`src/rtl/baby_store_loader.sv`:
```
// Program loader with a 32x32 store: assembles 128 streamed bytes into words, then serves CPU reads/writes in RUN.
// Latency: one cycle per accepted byte (128 to load) and zero-cycle CPU reads; bytes are stalled by load_valid_i and dropped outside LOAD.
module baby_store_loader #(
    parameter logic AUTO_RUN = 1'b1
) (
    input  logic        clock,
    input  logic        reset_i,
    input  logic        load_start_i,
    input  logic        run_i,
    input  logic [7:0]  load_data_i,
    input  logic        load_valid_i,
    output logic        load_ready_o,
    input  logic [4:0]  cpu_addr_i,
    input  logic        cpu_rw_en_i,
    input  logic [31:0] cpu_data_i,
    output logic [31:0] cpu_data_o,
    output logic        cpu_reset_o,
    output logic        loading_o,
    output logic        load_done_o
);

    typedef enum logic [1:0] {
        ST_HOLD = 2'd0,
        ST_LOAD = 2'd1,
        ST_RUN  = 2'd2
    } state_t;

    state_t      r_state;
    logic [1:0]  r_byte_cnt;
    logic [4:0]  r_word_cnt;
    logic [23:0] r_asm;
    logic [31:0] r_mem [32];
    logic        r_cpu_reset;
    logic        r_load_done;

    always_ff @(posedge clock) begin
        if (reset_i) begin
            r_state     <= ST_HOLD;
            r_byte_cnt  <= 2'd0;
            r_word_cnt  <= 5'd0;
            r_asm       <= 24'd0;
            r_cpu_reset <= 1'b1;
            r_load_done <= 1'b0;
            for (int i = 0; i < 32; i++) begin
                r_mem[i] <= 32'd0;
            end
        end else begin
            r_load_done <= 1'b0;
            case (r_state)
                ST_HOLD: begin
                    if (load_start_i) begin
                        r_state    <= ST_LOAD;
                        r_byte_cnt <= 2'd0;
                        r_word_cnt <= 5'd0;
                    end else if (run_i) begin
                        r_state     <= ST_RUN;
                        r_cpu_reset <= 1'b0;
                    end
                end
                ST_LOAD: begin
                    if (load_valid_i) begin
                        case (r_byte_cnt)
                            2'd0:    r_asm[7:0]   <= load_data_i;
                            2'd1:    r_asm[15:8]  <= load_data_i;
                            2'd2:    r_asm[23:16] <= load_data_i;
                            default: begin
                                // Last byte of the word goes straight into the store with the held lower bytes.
                                r_mem[r_word_cnt] <= {load_data_i, r_asm};
                                if (r_word_cnt == 5'd31) begin
                                    r_load_done <= 1'b1;
                                    r_state     <= AUTO_RUN ? ST_RUN : ST_HOLD;
                                    r_cpu_reset <= ~AUTO_RUN;
                                end
                            end
                        endcase
                        r_byte_cnt <= r_byte_cnt + 2'd1;
                        if (r_byte_cnt == 2'd3) begin
                            r_word_cnt <= r_word_cnt + 5'd1;
                        end
                    end
                end
                ST_RUN: begin
                    if (cpu_rw_en_i) begin
                        r_mem[cpu_addr_i] <= cpu_data_i;
                    end
                    if (load_start_i) begin
                        r_state     <= ST_LOAD;
                        r_byte_cnt  <= 2'd0;
                        r_word_cnt  <= 5'd0;
                        r_cpu_reset <= 1'b1;
                    end
                end
                default: begin
                    r_state     <= ST_HOLD;
                    r_cpu_reset <= 1'b1;
                end
            endcase
        end
    end

    assign load_ready_o = (r_state == ST_LOAD);
    assign loading_o    = (r_state == ST_LOAD);
    assign cpu_reset_o  = r_cpu_reset;
    assign load_done_o  = r_load_done;
    assign cpu_data_o   = (r_state == ST_RUN) ? r_mem[cpu_addr_i] : 32'd0;

endmodule

```
`config.mk`:
```
export PLATFORM = ihp-sg13g2
export DESIGN_NAME = baby_store_loader
export DESIGN_NICKNAME = d
export VERILOG_FILES = /design/src/rtl/baby_store_loader.sv
export SDC_FILE = /design/constraint.sdc
export NUM_CORES = 1
export LEC_CHECK = 0
export BUFFER_PORTS_ARGS = -buffer_cell sg13g2_buf_2
export CAP_MARGIN = 25
export CORE_AREA = 18 18 428 431
export CTS_CLUSTER_SIZE = 5
export DETAILED_ROUTE_END_ITERATION = 8
export DIE_AREA = 0 0 446 449
export PLACE_DENSITY = 0.82
export SLEW_MARGIN = 20
export SYNTH_ARGS = -nofsm -noshare
export SYNTH_HDL_FRONTEND = slang
export SYNTH_SLANG_ARGS = --single-unit
```
`constraint.sdc`:
```
create_clock -name clock -period 2.55 [get_ports clock]
set_clock_uncertainty 0.15 [all_clocks]
set_input_delay 0.51 -clock clock [delete_from_list [all_inputs] [get_ports clock]]
set_output_delay 0.51 -clock clock [all_outputs]
set_load 0.005 [all_outputs]
```
* After elaboration in Yosys (flattened, before gate mapping)
Memory sizes are Yosys's and may differ from the RTL's. Index checks and enable logic that the tools add are counted.
Operators by class: $add $sub $neg 2, equality and inequality tests 15, muxes and demuxes 40, bitwise logic cells 2, reductions and logical operators 15
Operator list (number):
- $mux 32 | 3
- $reduce_or 32->1 | 2
- $mux 5 | 5
- $mux 1 | 20
- $mux 2 | 8
- $reduce_and 3->1 | 4
- $ne 2x2->1 const B | 5
- $pmux 5 s2 | 1
- $eq 2x2->1 const B | 3
- $ne 2x1->1 const B | 3
- $pmux 2 s3 | 1
- $reduce_and 6->1 | 1
- $reduce_or 6->1 | 1
- $add 5x1->5 const B | 1
- $eq 5x5->1 const B | 1
- $reduce_and 5->1 | 1
- $eq 2x1->1 const B | 2
- $logic_not 2->1 | 2
- $pmux 2 s2 | 1
- $reduce_and 4->1 | 1
- $ne 3x3->1 const B | 1
- $pmux 1 s3 | 1
- $reduce_or 3->1 | 1
- $add 2x1->2 const B | 1
- other kinds (3) | 4
Storage, ports and cells: flip-flop bits (word level) 35, memory bits (writable) 1024, input port bits 51, word-level logic and storage cells 83, memories kept 1
Memory list:
- r_mem | depth 32, width 32, read ports 1, clocked after memory_dff 0, write ports 32, line 32 | logic [31:0] r_mem [32];

* Depth between registers and ports, before layout
Gate-level depths: netlist (run 1).
word-level depth 10, depth in mapped cells 12, gate-level depth less buffers 6

* Least setup slack after synthesis (run 1)
No wires, ideal clock.
kind input to output, start in cpu_addr_i[2], end out cpu_data_o[10], data arrival time 1568 ps, data required time 1890 ps, slack 322 ps, stages 7, buffers on the path 3, path through buf_4 -> buf_2 -> buf_2 -> mux4_1 -> mux2_1 -> a22oi_1 -> nand2_1
On the way: word-level cells in the longest chain between the ends 2
RTL lines:
- start, declared | line 13 | input logic [4:0] cpu_addr_i,
- $mem_v2 32x32
- $mux 32 | line 105 | assign cpu_data_o = (r_state == ST_RUN) ? r_mem[cpu_addr_i] : 32'd0;
- end, declared | line 16 | output logic [31:0] cpu_data_o,
No other way between the ends.

* Final worst setup path (run 1)
start in cpu_addr_i[2], end out cpu_data_o[17]
Same word-level chain as after synthesis.

==> results.md, run 1 <==
- Latest clock arrival within the worst-skew pair: 0.42 ns
- Area post-placement: 112500 sq um
- Dpl ws: -0.1762 ns
- Int Pwr: 38760 uW
- WL final: 220000 um
- Worst path arrival time: 1.84 ns
- Tap Count: 0
- First-pass GRT wire length: 322300 um
- Reg2reg start: r_state[0]
- Routed wire per std cell: 35.84 um
- Hold WC Path Type: primary input to flop
- Rows: 109
- I/O Buffers: 86
- Starting Density: 0.6140
- CTS tree: done
- Post-synth cell types: 34
- Switching share of power: 0.1549
- Design Area, Final: 125200 sq um
- DRC errors left: 0
- Hold Vio Cnt, Final: 0
- Maximum number of pins on one net before global-route repair: 17
- Die Y: 449 um
- Max-fanout violation count: 1
- Total GRT Usage: 0.1394
- Final worst path period share: 0.9821
- Die width: 446 um
- Commonest non-fill, non-tap cell in the layout: mux2_1
- Mapped Cells: 4441
- Synth warn: 1
- Num ports: 87
- Via count: 38378
- DRT iter0 DRCs: 2461
- Setup crit end: cpu_data_o[17]
- CTS buffer count: 261
- Worst VDD drop: 13890 uV
- Antenna Nets Post-Route: 0
- GP Congestion: 0.5130
- Failing checks: fanout limit
- Initial antenna violation count: 0
- WP data required: 1.89 ns
- Die area: 200300 sq um
- FF-to-FF End: r_mem[2][29]
- Slew @ Worst Pin: 0.5265 ns
- Most frequent cells in the layout: mux2_1, tiehi, dfrbpq_1, nor2b_1, buf_1
- Leak: 3.823 uW
- RSZ-0062 raised after global routing: no
- Cell area after synthesis: 103600 sq um
- Clk pin slew, worst setup/hold paths: 0.02 ns
- Reg2Reg Depth: 9
- Clk root buf: buf_16
- Fmax: 399.3 MHz
- Hold_ws: 0.1280 ns
- Max_slew headroom: 0.7900
- PnR worst setup slack: 0.04560 ns
- Switching Power: 7105 uW
- Critical path launch point type: primary input
- Crit path max fanout: 7
- Clock Sinks: 1059
- Share of cells above drive strength 1: 0.1230
- Reg2reg setup slack: 0.09 ns
- Final setup fails: 0
- CTS max path bufs: 4
- Via/cell ratio: 6.253
- Worst Setup SP: cpu_addr_i[2]
- Dpl hpwl: 158300 um
- Crit Path Class: primary input to output port
- Post-synthesis sequential area ratio: 0.5009
- Fill count: 6174
- Combinational power share: 0.035
- Clk pwr share: 0.474
- H-tree Lvls: 5
- Vias in the first global route: 39642
- Post-Syn Area per Cell: 23.32 sq um
- GR Overflow Total: 0
- Hold-fix buffers, CTS: 0
- Status: complete, but fails checks
- Pwr dens: 366.4 nW/um^2
- Sequential power share: 0.492
- Nets: 6177
- Critical Path Sink Type: output port
- DR pass1 iterations: 5
- Max_cap viols: 0
- Final Max Slew Viols: 0
- Core region area: 168700 sq um
- Min Clock Period, post-route: 2.504 ns
- Flops & latches, synth: 1059
- Setup TNS: 0 ns
- Area growth, synth to finish: 20.88%
power groups by stage:
stage | registers (uW) | logic (uW) | clock network [uW]
floorplan | 22700 | 1070 | 0
global placement | 22700 | 1500 | 0
detailed placement | 22700 | 1510 | 0
CTS | 22500 | 1530 | 21700
global route | 22500 | 1690 | 22400
finish | 22600 | 1600 | 21700
repair_timing:
item	4_1_cts	5_1_grt
pin swaps	0	4
gates cloned	0	0
setup endpoints to repair	22	39
setup buffers	4	2
resized for setup	12	36
sequential cells by signal (all words and copies together) (netlist names):
| name | flops |
|---|---|
| r_byte_cnt | 2 |
| r_asm | 24 |
| r_mem | 1024 |
| r_state | 2 |
| load_done_o | 1 |
| r_word_cnt | 5 |
| cpu_reset_o | 1 |
layout make-up:
| cell class | instances | area, sq um | share of cell area |
|---|---|---|---|
| repair buffers | 884 | 9486 | 0.07576 |
| tie cells | 1059 | 7686 | 0.06139 |
| clock inverters | 1 | 5.443 | 0.00004347 |
| inverters | 34 | 185.1 | 0.001478 |
| multi-input cells | 2827 | 43570 | 0.3480 |
| clock buffers | 273 | 12380 | 0.09890 |
| diodes | 1 | 5.443 | 0.00004347 |
| flip-flops and latches | 1059 | 51880 | 0.4144 |
synth_stat cells (all sizes together):
cell	instances	area (sq um)
and4	2	29.03
inv	34	185.1
and2	4	36.29
and3	3	38.10
tiehi	1	7.258
dfrbpq	1059	51880
or2	5	45.36
mux4	257	9792
o21ai	57	517.1
nor2	75	547.9
a22oi	6	65.09
or4	2	29.03
nor2b	1041	9451
or3	1	12.70
nand3b	2	25.40
nand3	24	217.7
buf	520	8069
nand2b	26	241.3
nor4	14	163.3
nand2	46	333.8
mux2	1141	20700
a21oi	73	662.3
a21o	4	50.80
a221oi	8	116.1
nand4	18	196.0
nor3	18	163.3
per-layer routing:
metal   global-route usage  part of all wire  wire length [um]  up-vias
Metal5           0.0001529            0.0023               516        -
Metal2              0.3352              0.52            113600    18312
Metal3              0.2245              0.44             96800     1185
Metal4            0.007770             0.041              9111       40
Metal1                   -                 -                 -    18841
kinds of logic (layout without fill, tap and decap cells):
| logic type | count (synthesis) | after routing | synth area share |
|---|---|---|---|
| AOI/OAI and AO/OA | 148 | 148 | 0.01363 |
| buffers and inverters | 554 | 1192 | 0.07969 |
| DFF | 1059 | 1059 | 0.5009 |
| muxes | 1398 | 1398 | 0.2944 |
| other | 1 | 1060 | 0.00007007 |
| and+or+nand+nor | 1281 | 1281 | 0.1113 |
worst min-delay path by stage:
stage / from / to / cells after the start
detailed placement: r_asm[15] / r_asm[15] / 2
floorplan: r_word_cnt[4] / load_done_o / 2
finish: reset_i / r_state[1] / 2
CTS: reset_i / r_state[1] / 2
global placement: r_asm[9] / r_asm[9] / 2
global route: load_start_i / r_byte_cnt[1] / 2
worst max-delay path: stages:
cell      delay (ns)
buf_4           0.09
buf_8           0.11
buf_1           0.11
mux4_1          0.21
nand2b_1        0.06
o21ai_1         0.18
a221oi_1        0.11
a221oi_1        0.19
buf_2           0.17
buf_2           0.11
per-stage QoR:
| step | instances | total power (uW) | utilization |
|---|---|---|---|
| final | 6138 | 45870 | 0.7422 |
| after global routing | 6137 | 46630 | 0.7422 |
| after CTS | 6135 | 45750 | 0.7408 |
| after detailed placement | 5857 | 24220 | 0.6667 |
| after global placement | 5857 | 24210 | 0.6667 |
| after floorplan | 5499 | 23780 | - |
No activity file was read; power rests on OpenSTA's default activity.
==> run 2: changes to the inputs <==
==> config.mk (replaced) <==
export PLATFORM = ihp-sg13g2
export DESIGN_NAME = baby_store_loader
export DESIGN_NICKNAME = d
export VERILOG_FILES = /design/src/rtl/baby_store_loader.sv
export SDC_FILE = /design/constraint.sdc
export NUM_CORES = 1
export LEC_CHECK = 0
export BUFFER_PORTS_ARGS = -buffer_cell sg13g2_buf_1
export CAP_MARGIN = 25
export CORE_AREA = 18 18 442 445
export CTS_CLUSTER_SIZE = 5
export DETAILED_ROUTE_END_ITERATION = 8
export DIE_AREA = 0 0 460 463
export PLACE_DENSITY = 0.77
export SLEW_MARGIN = 20
export SYNTH_ARGS = -nofsm -noshare
export SYNTH_HDL_FRONTEND = slang
export SYNTH_SLANG_ARGS = --single-unit
==> results.md, run 2 (synthesis gave the netlist of run 1 again) <==
- Crit Path Class: primary input to output port
- Crit path max fanout: 7 (unchanged)
- Die width: 460 um (+3.1%)
- DR pass1 iterations: 5 (unchanged)
- Crit-path cells: buf_16 > buf_16 > buf_1 > buf_8 > mux4_1 > a21oi_2 > mux2_1 > a221oi_1 > buf_2
- Tap Count: 0 (unchanged)
- Initial antenna violation count: 0 (unchanged)
- Max_cap viols: 0 (unchanged)
- Switching share of power: 0.1557 (+0.0008211)
- Starting Density: 0.5779 (-0.03609)
- DRT Metal2 WL: 110600 um (-2.6%)
- Most frequent cells in the layout: mux2_1, tiehi, dfrbpq_1, nor2b_1, buf_1
- Ant. Diodes: 0 (-1)
- Final setup fails: 0 (unchanged)
- Latest clock arrival within the worst-skew pair: 0.43 ns (about the same)
- Commonest non-fill, non-tap cell in the layout: mux2_1
- Fin cells: 6128 (-0.16%)
- Clk root buf: buf_16
- First-pass GRT wire length: 318900 um (-1.0%)
- Setup TNS: 0 ns (unchanged)
- Pwr dens: 365.9 nW/um^2 (-0.13%)
- Biggest regs: r_mem: 1024 flops, r_asm: 24 flops, r_word_cnt: 5 flops
- Area post-placement: 112300 sq um (-0.18%)
- Nets: 6168 (-0.15%)
- Via/cell ratio: 6.091 (-2.6%)
- Antenna Nets Post-Route: 0 (unchanged)
- Int Pwr: 38800 uW (about the same)
- Combinational power share: 0.035 (about the same)
- Share of cells above drive strength 1: 0.1142 (-0.008795)
- Fill count: 7238 (+17%)
- Delay-heaviest family, CP: buffers and inverters
- Max_slew headroom: 0.7739 (-0.01611)
- WL final: 217900 um (-0.97%)
- Clk pwr share: 0.474 (about the same)
- Failing checks: fanout limit
- Status: complete, but fails checks
- Fmax: 397.2 MHz (-0.53%)
- Most Frequent Cell on Critical Path: buf_16
- Critical path launch point type: primary input
- Worst path arrival time: 1.86 ns (+0.02 ns)
- Most flop-heavy register: r_mem
- Switching Power: 7156 uW (+0.72%)
- Die Y: 463 um (+3.1%)
- CP max stage cell: a221oi_1
- Rows: 112 (+2.8%)
- Num ports: 87 (unchanged)
- DRC errors left: 0 (unchanged)
- Leak: 4.412 uW (+15%)
- GP Congestion: 0.5149 (+0.37%)
- Slew @ Worst Pin: 0.5669 ns (+0.04038 ns)
- Max-fanout violation count: 1 (unchanged)
- WP data required: 1.89 ns (about the same)
- Area growth, synth to finish: 21.27%
- Clk pin slew, worst setup/hold paths: 0.02 ns (about the same)
- Via count: 37323 (-2.7%)
- Max reg flops: 1024 (unchanged)
- DR top layer: Metal5
- Hold Vio Cnt, Final: 0 (unchanged)
- CP max stage delay: 0.41 ns (+0.20 ns)
- H-tree Lvls: 5 (unchanged)
- Critical Path Sink Type: output port
- Die area: 213000 sq um (+6.4%)
- Routed wire per std cell: 35.55 um (-0.80%)
- GR Overflow Total: 0 (unchanged)
- Metal3 routed WL: 101300 um (+4.7%)
- CTS max path bufs: 4 (unchanged)
- Design Area, Final: 125600 sq um (+0.32%)
- Final worst path period share: 0.9873 (+0.005229)
- Metal4 routed WL: 5784 um (-37%)
- Worst VDD drop: 7330 uV (-47%)
- Dpl hpwl: 157900 um (-0.19%)
- Total GRT Usage: 0.1301 (-0.009282)
- Maximum number of pins on one net before global-route repair: 17 (unchanged)
- Worst Path Buf+Inv: 5 (unchanged)
- RSZ-0062 raised after global routing: yes
- DRT iter0 DRCs: 2087 (-15%)
- Vias in the first global route: 39369 (-0.69%)
- Clock Sinks: 1059 (unchanged)
- I/O Buffers: 86 (unchanged)
- Final Max Slew Viols: 0 (unchanged)
- CTS tree: done
- Min Clock Period, post-route: 2.518 ns (+0.01333 ns)
- Sequential power share: 0.491 (about the same)
- Hold-fix buffers, CTS: 0 (unchanged)
- Hold WC Path Type: flop to flop
- Core region area: 179200 sq um (+6.2%)
- Hold_ws: 0.1466 ns (+0.01856 ns)
- Placed insts: 5832 (-0.43%)
- CTS buffer count: 261 (unchanged)
[run 2: tightest hold or removal path, delay by kind of cell, from the launching register on]
kind	cells	cell delay (ns)
AOI/OAI and AO/OA	1	0.05
DFF	1	0.17
and+or+nand+nor	1	0.04
[run 2: cell type report]
type / instances / area [sq um] / area share
clock buffers: 273 / 12380 / 0.09859
flip-flops and latches: 1059 / 51880 / 0.4131
inverters: 34 / 185.1 / 0.001473
repair buffers: 875 / 9834 / 0.07829
clock inverters: 1 / 5.443 / 0.00004334
multi-input cells: 2827 / 43630 / 0.3473
tie cells: 1059 / 7686 / 0.06119
[run 2: final timing paths]
path	from	to	slack [ns]	cells past startpoint
worst max-delay path	cpu_addr_i[0]	cpu_data_o[23]	0.03	9
worst max register to register	r_state[1]	r_mem[29][4]	0.30	8
worst min register to register	r_asm[13]	r_asm[13]	0.15	2
worst min-delay path	r_asm[13]	r_asm[13]	0.15	2
[run 2: what timing repair did]
action | CTS | global route
pin swaps | 8 | 13
gates resized for setup | 58 | 48
setup endpoints to repair | 26 | 24
setup buffers | 15 | 9
[run 2: routing by layer]
| layer | vias to the layer above | track usage |
|---|---|---|
| Metal5 | - | 0 |
| Metal4 | 19 | 0.002948 |
| Metal3 | 791 | 0.2211 |
| Metal2 | 17668 | 0.3031 |
| Metal1 | 18845 | - |
[run 2: power by group through the flow]
stage / Sequential [uW] / Combinational, uW / Clock, uW
finish: 22500 / 1630 / 21800
global route: 22500 / 1730 / 22400
CTS: 22500 / 1550 / 21700
detailed placement: 22700 / 1520 / 0
global placement: 22700 / 1510 / 0
floorplan: 22700 / 1070 / 0
[run 2: stage by stage]
step	setup slack, ns	util	power, uW
after floorplan	0.3224	-	23780
after global placement	-0.2467	0.6264	24220
after detailed placement	-0.2906	0.6264	24230
after CTS	-0.03046	0.6985	45840
after global routing	-0.1037	0.7008	46710
final	0.03227	0.7008	45960
==> run 3: changes to the inputs <==
--- a/config.mk
+++ b/config.mk
@@ -11,8 +11,7 @@
 export CTS_CLUSTER_SIZE = 5
 export DETAILED_ROUTE_END_ITERATION = 8
 export DIE_AREA = 0 0 460 463
-export PLACE_DENSITY = 0.77
-export SLEW_MARGIN = 20
+export PLACE_DENSITY_LB_ADDON = 0.1
 export SYNTH_ARGS = -nofsm -noshare
 export SYNTH_HDL_FRONTEND = slang
 export SYNTH_SLANG_ARGS = --single-unit
==> results.md, run 3 (synthesis gave the netlist of run 1 again) <==
- Final worst path period share: 0.9949 (+0.007505)
- Via/cell ratio: 5.944 (-2.4%)
- RSZ-0062 raised after global routing: yes
- Switching Power: 7154 uW (about the same)
- Clk pin slew, worst setup/hold paths: 0.02 ns (about the same)
- Tap Count: 0 (unchanged)
- Num ports: 87 (unchanged)
- Worst path arrival time: 1.88 ns (+0.02 ns)
- Int Pwr: 38830 uW (about the same)
- Worst Path Buf+Inv: 6 (+1)
- Max-fanout violation count: 1 (unchanged)
- FF-to-FF End: r_mem[17][0]
- Initial antenna violation count: 0 (unchanged)
- H-tree Lvls: 5 (unchanged)
- WL final: 221400 um (+1.6%)
- Clock Sinks: 1059 (unchanged)
- Max_slew headroom: 0.7776 (+0.003659)
- Clk root buf: buf_16
- Most flop-heavy register: r_mem
- Latest clock arrival within the worst-skew pair: 0.43 ns (about the same)
- GP Congestion: 0.5128 (-0.41%)
- Ant. Diodes: 0 (unchanged)
- I/O Buffers: 86 (unchanged)
- CP max stage cell: a221oi_1
- Starting Density: 0.5779 (unchanged)
- Routed wire per std cell: 35.70 um (+0.42%)
- First-pass GRT wire length: 321700 um (+0.87%)
- Core region area: 179200 sq um (unchanged)
- Hold-fix buffers, CTS: 0 (unchanged)
- Worst VDD drop: 7637 uV (+4.2%)
- CTS max path bufs: 4 (unchanged)
- DRC errors left: 0 (unchanged)
- Most frequent cells in the layout: mux2_1, tiehi, dfrbpq_1, nor2b_1, buf_1
- Hold Vio Cnt, Final: 0 (unchanged)
- Crit-path cells: buf_16 > buf_16 > buf_16 > buf_2 > mux4_1 > a221oi_1 > a221oi_1 > buf_4 > buf_8
- Rows: 112 (unchanged)
- Reg2Reg Depth: 7 (-1)
- Commonest non-fill, non-tap cell in the layout: mux2_1
- CTS tree: done
- Leak: 4.249 uW (-3.7%)
- Reg2reg setup slack: 0.29 ns (about the same)
- Status: complete, but fails checks
- Worst Setup SP: cpu_addr_i[2]
- Biggest regs: r_mem: 1024 flops, r_asm: 24 flops, r_word_cnt: 5 flops
- Crit path max fanout: 6 (-1)
- Final setup fails: 0 (unchanged)
- CP max stage delay: 0.43 ns (+0.02 ns)
- Die Y: 463 um (unchanged)
- Dpl hpwl: 166000 um (+5.1%)
- Most Frequent Cell on Critical Path: buf_16
- Hold depth: 2 (unchanged)
- Setup TNS: 0 ns (unchanged)
- Total GRT Usage: 0.1328 (+0.002652)
- Share of cells above drive strength 1: 0.1283 (+0.01412)
- Area growth, synth to finish: 24.45%
- Vias in the first global route: 39447 (+0.20%)
- Clk pwr share: 0.473 (about the same)
- Hold worst-path end: r_byte_cnt[1]
- Reg2reg start: r_byte_cnt[0]
- Switching share of power: 0.1555 (-0.0001614)
- Crit Path Class: primary input to output port
- WP data required: 1.89 ns (about the same)
- Pwr dens: 356.8 nW/um^2 (-2.5%)
- Delay-heaviest family, CP: buffers and inverters
- Hold_sp: load_start_i
- PnR Total Power: 45990 uW (about the same)
- Failing checks: fanout limit
- Max reg flops: 1024 (unchanged)
- Fmax: 394.2 MHz (-0.75%)
- Critical Path Sink Type: output port
- Die area: 213000 sq um (unchanged)
- Antenna Nets Post-Route: 0 (unchanged)
- Nets: 6242 (+1.2%)
- Combinational power share: 0.036 (about the same)
- Final Max Slew Viols: 0 (unchanged)
- Slew @ Worst Pin: 0.5577 ns (-0.009175 ns)
- Min Clock Period, post-route: 2.537 ns (+0.01914 ns)
- Maximum number of pins on one net before global-route repair: 17 (unchanged)
- Critical path launch point type: primary input
- Hold_ws: 0.1261 ns (-0.02047 ns)
- GR Overflow Total: 0 (unchanged)
- DR pass1 iterations: 6 (+1)
- Via count: 36866 (-1.2%)
- DRT iter0 DRCs: 1850 (-11%)
- Sequential power share: 0.490 (about the same)
- CTS buffer count: 261 (unchanged)
- Die width: 460 um (unchanged)
- Max_cap viols: 0 (unchanged)
- Hold WC Path Type: primary input to flop
## run 3: through the flow
step                area (sq um)  setup WS [ns]  instances  utilization
finish                    128900        0.01313       6202       0.7192
global route              128900       -0.06657       6202       0.7192
CTS                       128200       -0.03238       6181       0.7151
detailed placement        115000        -0.4317       5897       0.6418
global placement          115000        -0.4370       5897       0.6418
floorplan                 111300         0.3224       5499            -
## run 3: repair_timing
action,4_1_cts,5_1_grt
setup buffers,16,23
endpoints found under the setup margin,31,26
pin swaps,11,19
gates cloned,0,0
resized for setup,73,69
## run 3: final cells by class
cell class	instances	area [sq um]
Sequential cell	1059	51880
Clock inverter	1	5.443
Tie cell	1059	7686
Multi-Input combinational cell	2827	43660
Inverter	34	186.9
Timing Repair Buffer	949	13100
Clock buffer	273	12380
Fill cell	7260	50330
## run 3: how the worst max path moves through the flow
stage,to,depth (start not counted)
floorplan,cpu_data_o[10],7
global placement,cpu_data_o[24],11
detailed placement,cpu_data_o[24],11
CTS,cpu_data_o[17],11
global route,cpu_data_o[5],8
finish,cpu_data_o[17],9
## run 3: power by group through the flow
stage,registers (uW),logic (uW),clock network [uW]
final,22500,1670,21800
after global routing,22500,1780,22500
after CTS,22500,1590,21800
after detailed placement,22700,1530,0
after global placement,22700,1530,0
after floorplan,22700,1070,0
## run 3: per-layer routing
metal,wire (um),GRT usage,vias to the layer above
Metal5,158,0.0002552,-
Metal4,4703,0.002755,14
Metal3,104300,0.2304,608
Metal2,112300,0.3034,17276
Metal1,-,-,18968
